**src/rtl/vsim_pkg.sv**
```systemverilog
// ---------------------------------------------------------------------------
// vsim_pkg
// Shared definitions for the simulation message path. The serializer uses
// them to build the header beat, and the receive-side decoder uses the same
// constants and helper to take it apart.
//   vsim_state_e      : serializer state (IDLE / HDR / BODY)
//   HDR_ID_SHIFT      : bit position of the method id in the header word
//   HDR_LEN_MASK      : mask for the word-count field of the header
//   vsim_make_header  : packs {id, nwords} into one 32-bit header word
// ---------------------------------------------------------------------------
package vsim_pkg;

    typedef enum logic [1:0] {
        IDLE = 2'd0,
        HDR  = 2'd1,
        BODY = 2'd2
    } vsim_state_e;

    localparam int          HDR_ID_SHIFT = 16;
    localparam logic [15:0] HDR_LEN_MASK = 16'hffff;

    // nwords counts every beat of the message, header included.
    function automatic logic [31:0] vsim_make_header(input logic [15:0] id,
                                                     input logic [15:0] nwords);
        return (32'(id) << HDR_ID_SHIFT) | 32'(nwords & HDR_LEN_MASK);
    endfunction

endpackage

```
**src/rtl/vsim_msg_serializer.sv**
```systemverilog
// ---------------------------------------------------------------------------
// vsim_msg_serializer
// Takes one whole indication message per handshake (method id plus up to
// MAX_WORDS payload words) and streams it out as width-bit beats: a header
// beat {id, word count incl. header}, then the payload words, with beat_last
// marking the final beat. Feeds the DPI send stage.
//
// Ports:
//   CLK        in   clock, everything on the rising edge
//   nRST       in   synchronous reset, active high
//   EN_msg     in   enqueue strobe, honoured only while RDY_msg is high
//   RDY_msg    out  a message can be accepted this cycle (combinational)
//   msg_id     in   16-bit method number
//   msg_len    in   payload word count (values above MAX_WORDS are clamped)
//   msg_data   in   payload, word k at msg_data[k*width +: width]
//   RDY_beat   out  beat_v / beat_last are valid
//   EN_beat    in   downstream takes the current beat, honoured only with RDY_beat
//   beat_v     out  beat data
//   beat_last  out  final beat of the message
// ---------------------------------------------------------------------------
module vsim_msg_serializer
    import vsim_pkg::*;
#(
    parameter int width     = 32,
    parameter int MAX_WORDS = 4,
    parameter int LEN_W     = $clog2(MAX_WORDS + 1)
) (
    input  logic                       CLK,
    input  logic                       nRST,
    input  logic                       EN_msg,
    output logic                       RDY_msg,
    input  logic [15:0]                msg_id,
    input  logic [LEN_W-1:0]           msg_len,
    input  logic [MAX_WORDS*width-1:0] msg_data,
    output logic                       RDY_beat,
    input  logic                       EN_beat,
    output logic [width-1:0]           beat_v,
    output logic                       beat_last
);

    localparam int DATA_W = MAX_WORDS * width;
    localparam int SEL_W  = (DATA_W > 1) ? $clog2(DATA_W) : 1;
    localparam int CMP_W  = LEN_W + 1;

    vsim_state_e          state_q, state_d;
    logic [LEN_W-1:0]     len_q, len_d;
    logic [DATA_W-1:0]    data_q, data_d;
    logic [LEN_W-1:0]     cnt_q, cnt_d;
    logic                 rdyBeat_q, rdyBeat_d;
    logic [width-1:0]     beatV_q, beatV_d;
    logic                 beatLast_q, beatLast_d;

    logic                 consume;
    logic                 fin;
    logic                 accept;
    logic [LEN_W-1:0]     lenClamped;
    logic [15:0]          hdrWords;
    logic [LEN_W-1:0]     cntNext;
    logic [SEL_W-1:0]     selBase;
    logic                 bodyLast;

    // Handshake terms. Accepting in the same cycle the final beat leaves is
    // what gives back-to-back messages a zero-bubble beat stream.
    assign consume  = rdyBeat_q && EN_beat;
    assign fin      = consume && beatLast_q;
    assign RDY_msg  = !nRST && ((state_q == IDLE) || fin);
    assign accept   = EN_msg && RDY_msg;

    // The id only appears in the header, so it is folded into beat_v at
    // accept time instead of being kept in the buffer.
    assign lenClamped = (msg_len > LEN_W'(MAX_WORDS)) ? LEN_W'(MAX_WORDS) : msg_len;
    assign hdrWords   = 16'(lenClamped) + 16'd1;

    // Next payload word for BODY: only used while the current beat is not
    // the last one, so cntNext stays below MAX_WORDS.
    assign cntNext  = cnt_q + LEN_W'(1);
    assign selBase  = SEL_W'(cntNext) * SEL_W'(width);
    assign bodyLast = (CMP_W'(cnt_q) + CMP_W'(2)) == CMP_W'(len_q);

    // State and datapath registers.
    always_ff @(posedge CLK) begin
        if (nRST) begin
            state_q    <= IDLE;
            len_q      <= '0;
            data_q     <= '0;
            cnt_q      <= '0;
            rdyBeat_q  <= 1'b0;
            beatV_q    <= '0;
            beatLast_q <= 1'b0;
        end else begin
            state_q    <= state_d;
            len_q      <= len_d;
            data_q     <= data_d;
            cnt_q      <= cnt_d;
            rdyBeat_q  <= rdyBeat_d;
            beatV_q    <= beatV_d;
            beatLast_q <= beatLast_d;
        end
    end

    // Next-state logic.
    always_comb begin
        state_d = state_q;
        if (accept) begin
            state_d = HDR;
        end else if (fin) begin
            state_d = IDLE;
        end else if (consume && (state_q == HDR)) begin
            state_d = BODY;
        end
    end

    // Next values of the buffer and of the registered beat outputs.
    always_comb begin
        len_d      = len_q;
        data_d     = data_q;
        cnt_d      = cnt_q;
        rdyBeat_d  = rdyBeat_q;
        beatV_d    = beatV_q;
        beatLast_d = beatLast_q;
        if (accept) begin
            len_d      = lenClamped;
            data_d     = msg_data;
            cnt_d      = '0;
            rdyBeat_d  = 1'b1;
            beatV_d    = width'(vsim_make_header(msg_id, hdrWords));
            beatLast_d = (lenClamped == '0);
        end else if (fin) begin
            rdyBeat_d  = 1'b0;
            beatLast_d = 1'b0;
        end else if (consume && (state_q == HDR)) begin
            cnt_d      = '0;
            beatV_d    = data_q[width-1:0];
            beatLast_d = (len_q == LEN_W'(1));
        end else if (consume && (state_q == BODY)) begin
            cnt_d      = cntNext;
            beatV_d    = data_q[selBase +: width];
            beatLast_d = bodyLast;
        end
    end

    assign RDY_beat  = rdyBeat_q;
    assign beat_v    = beatV_q;
    assign beat_last = beatLast_q;

    // Misuse of either handshake is ignored by the logic; flag it in simulation.
    assert property (@(posedge CLK) disable iff (nRST) EN_beat |-> RDY_beat);
    assert property (@(posedge CLK) disable iff (nRST) EN_msg |-> RDY_msg);
    assert property (@(posedge CLK) disable iff (nRST)
                     (EN_msg && RDY_msg) |-> (msg_len <= LEN_W'(MAX_WORDS)));

endmodule

```
**config.mk**
```make
export PLATFORM = asap7
export DESIGN_NAME = vsim_msg_serializer
export DESIGN_NICKNAME = d
export VERILOG_FILES = /design/src/rtl/vsim_pkg.sv /design/src/rtl/vsim_msg_serializer.sv
export SDC_FILE = /design/constraint.sdc
export NUM_CORES = 1
export LEC_CHECK = 0
export BUFFER_PORTS_ARGS = -buffer_cell BUFx2_ASAP7_75t_R
export CORE_MARGIN = 1.2
export CORE_UTILIZATION = 40
export CORNER = TC
export CTS_CLUSTER_SIZE = 20
export DETAILED_ROUTE_END_ITERATION = 10
export PLACE_DENSITY = 0.65
export SYNTH_ARGS = -nofsm -noshare
export SYNTH_HDL_FRONTEND = slang
export SYNTH_SLANG_ARGS = --single-unit
```
**constraint.sdc**
```tcl
# times in ps, capacitances in fF
create_clock -name CLK -period 690 [get_ports CLK]
set_input_delay 103.5 -clock CLK [delete_from_list [all_inputs] [get_ports CLK]]
set_output_delay 103.5 -clock CLK [all_outputs]
set_load 3 [all_outputs]
```
==> flow_summary.toml, run 1 <==
[outcome]
outcome = "complete, no violations"

[setup_path]
crit_buf_inv = 4
crit_chain = "BUFx2, INVx3, AO33x2, BUFx6f, BUFx2"
required_ps = 587
cpMostUsedCell = "BUFx2"
arrival_ps = 385
worst-path-max-fanout = 134
critPathMaxStageDelay_ps = 64
path_delay_family = "buffers and inverters"
crit_type = "in2out"
startpoint_type = "input port"
slowest_stage = "AO33x2"
end_kind = "output port"

[clock_network]
htreeDepth = 4
clock_latency_ps = 85
numCtsBuffers = 17
postCtsSetupBuffers = 0
path_clk_slew_ps = 19
cts_root_buf = "BUFx4"
cts.repair.resized = 0
clockBufferDepth = 2
cts.sinks = 170
cts_tree = "done"
postCtsHoldBufs = 0

[pwr]
p_sw_share_pct = 28.1
p_int_mw = 0.534
seqPwrFrac_pct = 47.2
cellLeakagePower_nw = 113
p_switching_mw = 0.209
comb_power_share_pct = 18.3
p_clk_share_pct = 34.4
powerDensity_mw_per_mm2 = 5840
total_power_mw = 0.743
max-vdd-ir-drop_uv = 2270

[synth]
synthTopCellsByCount = "DFFHQNx1, INVx1, AO32x2"
syn-cell-area_um2 = 111
avgSynthCellArea_um2 = 0.133
synth_warnings = 1
yosysUniqueCellTypes = 36
synth-async-reset-ratio_pct = 0
ys_seq_area_share_pct = 44.6
synth_top_area_share_pct = 44.6
synth_flop_cell = "DFFHQNx1"
synth_fp_nets = 986
synth_area_leaders = "DFFHQNx1, AO32x2, INVx1, AO32x1, BUFx2"
synthCells = 835
synth-seq-cells = 170
synth_top_area_cell = "DFFHQNx1"

[die]
die-area_um2 = 364
placementRows = 61
io_pins = 186
core-area_um2 = 273
die_h_um = 19.1
start_util_pct = 40.7
fp.dieW_um = 19.1

[place]
io_buffers = 185
globalplace.congestion = 0.541
detailed_place_hpwl_um = 1790

[timing]
rsz0062_at_grt = "false"
finalCriticalPeriod_ps = 489
maxSlewViolCount = 0
hold_violations = 0
tns_ps = 0
fin_crit_sh_pct = 70.9
finClkSkew_ps = 6.31
worstMarginPinSlew_ps = 233
slew_headroom_pct = 27.1
finalSetupViolCount = 0
max_freq_mhz = 2050

[drt]
drt_iter0_markers = 228
wl_per_cell_um = 2.37
ant_nets = 0
totalWireLength_um = 2600
dr.pass1.iters = 4
viasPerCell = 7.50
drc_errors = 0
via_count = 8238

[hold_path]
hold_path_class = "in2reg"

[finish]
drive_gt1_share_pct = 38.1
diodes = 0
final_util_pct = 46.6
nets = 1115
area_growth_syn_to_layout_pct = 14.6
num-fill-cells = 1448

[global_route]
grt_overflow = 0
grt_max_degree = 135
grt_pass1_wl_um = 3860
grt_use_total_pct = 8.38
grt_pass1_vias = 7363

[job]
maxCapViolCount = 0
==> placed cells by master (no fill, tap or decap), types with 2 or more instances in the layout <==
cell type / count
AND2x2: 4
AND3x1: 22
AND4x1: 21
AND5x1: 2
AO21x1: 33
AO22x1: 15
AO32x1: 60
AO32x2: 70
AOI21x1: 3
AOI22x1: 16
BUFx10: 17
BUFx2: 185
BUFx3: 6
CKINVDCx5p33: 4
DFFHQNx1: 170
INVx1: 170
INVx3: 5
INVx5: 4
NAND2x1: 6
NOR2x1: 20
OA211x2: 17
OA21x2: 24
OA221x2: 2
OA222x2: 2
OAI21x1: 18
OAI22x1: 13
OR2x2: 18
OR3x1: 33
OR4x1: 3
XNOR2x2: 3
XOR2x2: 2
==> through the flow <==
step / hold WS (ps) / worst slack (ps) / cells / instance area, um^2
2_1_floorplan: 62.2 / 346 / 835 / 111
3_3_place_gp: 63.3 / 175 / 1067 / 121
3_5_place_dp: 63.8 / 171 / 1067 / 121
4_1_cts: 37.0 / 223 / 1099 / 127
5_1_grt: 34.8 / 191 / 1099 / 127
6_report: 40.0 / 201 / 1099 / 127
==> state kept, by name (all words and copies together), names as in the netlist <==
name       count
beat_last      1
data_q       128
beat_v        32
cnt_q          3
state_q        2
len_q          3
RDY_beat       1
==> power by group through the flow <==
stage | registers (mW) | clock network, mW | logic, mW
floorplan | 0.359 | 0 | 0.116
global placement | 0.361 | 0 | 0.136
detailed placement | 0.362 | 0 | 0.136
CTS | 0.352 | 0.259 | 0.137
global route | 0.352 | 0.267 | 0.144
finish | 0.351 | 0.256 | 0.136
==> final timing paths <==
check | cells after the start | endpoint | startpoint | slack (ps)
hold / removal | 2 | data_q[124] | msg_data[124] | 40
setup / recovery | 5 | RDY_msg | nRST | 201
setup reg to reg | 5 | data_q[66] | RDY_beat | 251
hold reg to reg | 2 | data_q[126] | data_q[126] | 63
==> final cells by class <==
type	instances	area [um^2]	area share, %
clock buffers	20	4.08	3.21
clock inverters	12	2.26	1.77
inverters	172	7.58	5.95
multi-input cells	412	46.2	36.3
flip-flops and latches	170	49.6	38.9
well taps	122	3.56	2.79
repair buffers	191	14.1	11.1
==> logic make-up (layout without fill, tap and decap cells) <==
family | Yosys count | after routing | synth area share [%]
buffers and inverters | 253 | 395 | 13.8
and+or+nand+nor | 131 | 131 | 10.8
AOI/OAI and AO/OA | 276 | 276 | 30.1
xor gates and xnor gates | 5 | 5 | 0.722
DFF | 170 | 170 | 44.6
==> routing by layer <==
| metal | GRT usage, % | up-vias | wire, um |
|---|---|---|---|
| M1 | - | 3244 | - |
| M2 | 20.8 | 4378 | 1090 |
| M3 | 14.4 | 488 | 1130 |
| M4 | 2.82 | 128 | 228 |
| M5 | 3.45 | 0 | 152 |
| M6 | 0 | 0 | 0 |
| M7 | 0 | - | 0 |
No activity file was read; power rests on OpenSTA's default activity.
==> run 2: changes to the inputs <==
- PLACE_DENSITY: 0.65 -> 0.67
- clock period: 690 -> 400 ps (I/O delays scaled with it)
==> run 2 against run 1 <==
- worst hold slack lost 35 ps
- cell count increased by 12%
- global-route usage up 0.55 points
- clock skew down 0.67 ps
- sequential power is 73% higher
- routed wire length is 6.8% higher
- combinational power rose by 91%
- flip-flop and latch count stayed put
- design area rose by 7.8%
- via count grew 9.2%
- setup slack got worse by 180 ps
- sequential share of layout area is 2.8 points lower
- largest power group unchanged
==> flow_summary.toml, run 2 (synthesis gave the netlist of run 1 again) <==
[outcome]
outcome = "complete, no violations"

[place]
globalplace.congestion = 0.558
detailed_place_hpwl_um = 1920
dp_cells = 1081
io_buffers = 185

[timing]
worstMarginPinSlew_ps = 210
hold_violations = 0
rsz0062_at_grt = "false"
tns_ps = 0
fin_crit_sh_pct = 95.7
finalCriticalPeriod_ps = 383
maxSlewViolCount = 0
finClkSkew_ps = 5.63
finalSetupViolCount = 0
holdWs_ps = 5.01
max_freq_mhz = 2610
slew_headroom_pct = 34.4

[pwr]
p_switching_mw = 0.360
p_int_mw = 0.965
max-vdd-ir-drop_uv = 3570
p_clk_share_pct = 34.6
cellLeakagePower_nw = 124
comb_power_share_pct = 19.6
total_power_mw = 1.33
powerDensity_mw_per_mm2 = 9650
p_sw_share_pct = 27.2
seqPwrFrac_pct = 45.8

[finish]
area_growth_syn_to_layout_pct = 23.5
multi_input_area_um2 = 46.2
num-fill-cells = 1389
regArea_um2 = 49.6
finalNonFillerCells = 1234
layout_common_cells = "BUFx2, DFFHQNx1, INVx1, AO32x2, AO32x1"
largest_register_ffs = 128
diodes = 0
final_util_pct = 50.3
final_common_cell = "BUFx2"
nets = 1251
largest_register = "data_q"
drive_gt1_share_pct = 45.6

[drt]
dr.pass1.iters = 4
wl_per_cell_um = 2.25
totalWireLength_um = 2780
via_count = 8996
ant_nets = 0
wl_m3_um = 1210
viasPerCell = 7.29
route.m4.wl_um = 237
drc_errors = 0
drt_iter0_markers = 234
wl_m2_um = 1150

[hold_path]
hold_path_class = "in2reg"
worstHoldPathCells = 2

[die]
die-area_um2 = 364
die_h_um = 19.1
core-area_um2 = 273
start_util_pct = 40.7
fp.dieW_um = 19.1
placementRows = 61
io_pins = 186

[clock_network]
numCtsBuffers = 17
htreeDepth = 4
cts_tree = "done"
cts.repair.resized = 0
clockBufferDepth = 2
path_clk_slew_ps = 17
cts_root_buf = "BUFx4"
clock_latency_ps = 85
cts.sinks = 170

[setup_path]
crit_buf_inv = 3
worst-path-max-fanout = 45
end_kind = "output port"
slowest_stage = "DFFHQNx1"
critical_path_depth = 4
critPathMaxStageDelay_ps = 73
arrival_ps = 323
path_delay_family = "buffers and inverters"
required_ps = 340
r2r_cells = 6
startpoint_type = "flip-flop"
regToRegSetupSlack_ps = 73
crit_chain = "INVx3, AO33x2, BUFx6f, BUFx2"
crit_type = "reg2out"

[global_route]
grt_max_degree = 122
grt_pass1_vias = 7941
grt_pass1_wl_um = 4130
grt_use_total_pct = 8.93
grt_overflow = 0

[job]
maxCapViolCount = 0
-- run 2: layer usage --
| metal | global-route usage [%] | vias up | part of all wire, % |
|---|---|---|---|
| M3 | 14.9 | 592 | 44 |
| M5 | 3.91 | 0 | 6.6 |
| M6 | 0 | 0 | 0 |
| M2 | 22.7 | 4747 | 41 |
| M4 | 2.80 | 142 | 8.5 |
| M1 | - | 3515 | - |
| M7 | 0 | - | 0 |
-- run 2: final timing paths --
check,start,endpoint
max,RDY_beat,RDY_msg
min,msg_data[49],data_q[49]
max reg2reg,RDY_beat,data_q[100]
min reg2reg,data_q[126],data_q[126]
-- run 2: power groups by stage --
stage / Sequential (mW) / Clock (mW) / Combinational, mW
floorplan: 0.619 / 0 / 0.199
global placement: 0.624 / 0 / 0.239
detailed placement: 0.624 / 0 / 0.239
CTS: 0.607 / 0.462 / 0.255
global route: 0.609 / 0.475 / 0.273
finish: 0.607 / 0.458 / 0.260
-- run 2: layout make-up --
type,instances,area share (%)
clock buffers,22,3.38
clock inverters,9,0.956
inverters,172,5.52
multi-input cells,412,33.6
flip-flops and latches,170,36.1
well taps,122,2.59
repair buffers,327,17.8
-- run 2: per-stage QoR --
stage,area [um^2],worst slack [ps]
after floorplan,111,104
after CTS,135,27.2
after detailed placement,122,80.8
after global placement,122,82.5
after global routing,137,6.92
final,137,17.2
-- run 2: timing repair --
item	4_1_cts	5_1_grt
setup buffers	0	0
hold endpoints to repair	95	27
hold buffers	95	27
==> run 3: changes to the inputs <==
- MAX_ROUTING_LAYER: not set -> M5
==> run 3 against run 2 <==
- the flow now finishes with violations (setup timing)
- global-route usage rose by 2.5 points
- design area decreased by 0.19%
- total power up 0.35%
- clock power increased by 1%
- flip-flop and latch count did not move
- maximum frequency is 4.6% lower
- largest power group unchanged
==> flow_summary.toml, run 3 (synthesis gave the netlist of run 1 again) <==
[global_route]
grt_max_degree = 122
grt_use_total_pct = 11.5
grt_pass1_vias = 7800
grt_overflow = 0
grt_pass1_wl_um = 4100

[drt]
wl_per_cell_um = 2.21
drc_errors = 0
via_count = 8850
viasPerCell = 7.18
totalWireLength_um = 2730
dr.pass1.iters = 4
ant_nets = 0
drt_iter0_markers = 269

[timing]
finClkSkew_ps = 5.82
fin_crit_sh_pct = 100
hold_violations = 0
worstMarginPinSlew_ps = 198
slew_headroom_pct = 38.0
finalSetupViolCount = 1
setup_ws_ps = -1.27
maxSlewViolCount = 0
max_freq_mhz = 2490
finalCriticalPeriod_ps = 401
rsz0062_at_grt = "false"
tns_ps = -1.27

[outcome]
outcome = "finished, violations left"
failed_checks = "setup timing"

[hold_path]
hold_path_class = "in2reg"
min_from = "msg_data[69]"
worstHoldPathCells = 2

[die]
placementRows = 61
die_h_um = 19.1
start_util_pct = 40.7
core-area_um2 = 273
die-area_um2 = 364
io_pins = 186
fp.dieW_um = 19.1

[finish]
diodes = 0
largest_register = "data_q"
final_common_cell = "BUFx2"
largest_register_ffs = 128
layout_common_cells = "BUFx2, INVx1, DFFHQNx1, AO32x2, AO32x1"
area_growth_syn_to_layout_pct = 23.3
drive_gt1_share_pct = 45.6
nets = 1248
num-fill-cells = 1386

[clock_network]
cts_tree = "done"
htreeDepth = 4
cts_root_buf = "BUFx4"
clockBufferDepth = 2
numCtsBuffers = 17
clock_latency_ps = 85
path_clk_slew_ps = 17
cts.sinks = 170

[setup_path]
startpoint = "RDY_beat"
r2r_cells = 4
arrival_ps = 341
crit_type = "reg2out"
end_kind = "output port"
r2r-end = "beat_v[2]"
required_ps = 340
setup.worst_path.end = "RDY_msg"
startpoint_type = "flip-flop"
regToRegSetupSlack_ps = 81
r2r_start = "cnt_q[0]"
worst-path-max-fanout = 79

[pwr]
total_power_mw = 1.33
max-vdd-ir-drop_uv = 3570
powerDensity_mw_per_mm2 = 9700
cellLeakagePower_nw = 124

[job]
maxCapViolCount = 0

[place]
detailed_place_hpwl_um = 1900
globalplace.congestion = 0.618
io_buffers = 185
run 3: cell types whose count changed in the layout (fill, tap and decap cells not counted):
cell / before / now
DFFHQNx2: 0 / 1
CKINVDCx6p67: 1 / 0
BUFx6f: 5 / 4
BUFx10: 17 / 18
BUFx2: 307 / 304
DFFHQNx1: 170 / 169
BUFx4f: 1 / 2
INVx6: 3 / 4
run 3: stage by stage:
stage / hold WS (ps) / cells / utilization, % / setup WS [ps] / instance area [um^2]
final: 4.21 / 1232 / 50.2 / -1.27 / 137
after detailed placement: 64.0 / 1079 / 44.8 / 77.4 / 122
after CTS: 0.0690 / 1195 / 49.2 / 15.7 / 134
after global placement: 63.4 / 1079 / 44.8 / 78.0 / 122
after floorplan: 57.2 / 835 / - / 104 / 111
after global routing: -0.301 / 1232 / 50.2 / 0.907 / 137
run 3: cell type report:
class | instances | area [um^2] | share of cell area, %
Clock buffer | 23 | 4.75 | 3.47
Timing Repair Buffer | 324 | 24.3 | 17.7
Inverter | 172 | 7.58 | 5.53
Sequential cell | 170 | 49.6 | 36.2
Clock inverter | 9 | 1.08 | 0.787
Multi-Input combinational cell | 412 | 46.2 | 33.7
Tap cell | 122 | 3.56 | 2.60
run 3: timing repair:
action / in CTS / in global routing
hold buffers: 84 / 36
setup endpoints to repair: 0 / 1
endpoints found under the hold margin: 84 / 36
gates resized for setup: 0 / 2
setup buffers: 0 / 1
run 3: worst max-delay path, cell delays in order (launching register included):
cell and delay, ps:
DFFHQNx1 65, INVx3 18, AO33x2 52, BUFx10 34
BUFx3 47
run 3: routing by layer:
layer	routed length [um]	global-route usage (%)	vias up
M2	1170	22.1	4658
M7	0	-	-
M4	185	2.27	143
M1	-	-	3510
M3	1220	15.7	539
M5	150	3.38	0
M6	0	-	0
run 3: how the worst min path moves through the flow:
stage,endpoint,slack [ps]
5_1_grt,data_q[69],-0.3
3_5_place_dp,data_q[20],64
2_1_floorplan,len_q[0],57
6_report,data_q[69],4
4_1_cts,data_q[88],0.07
3_3_place_gp,data_q[29],63
run 3: report_power, final:
group,switching (mW),internal [mW],leakage [nW]
registers,0.0287,0.578,38.2
clock network,0.204,0.259,8.17
logic,0.128,0.132,77.7
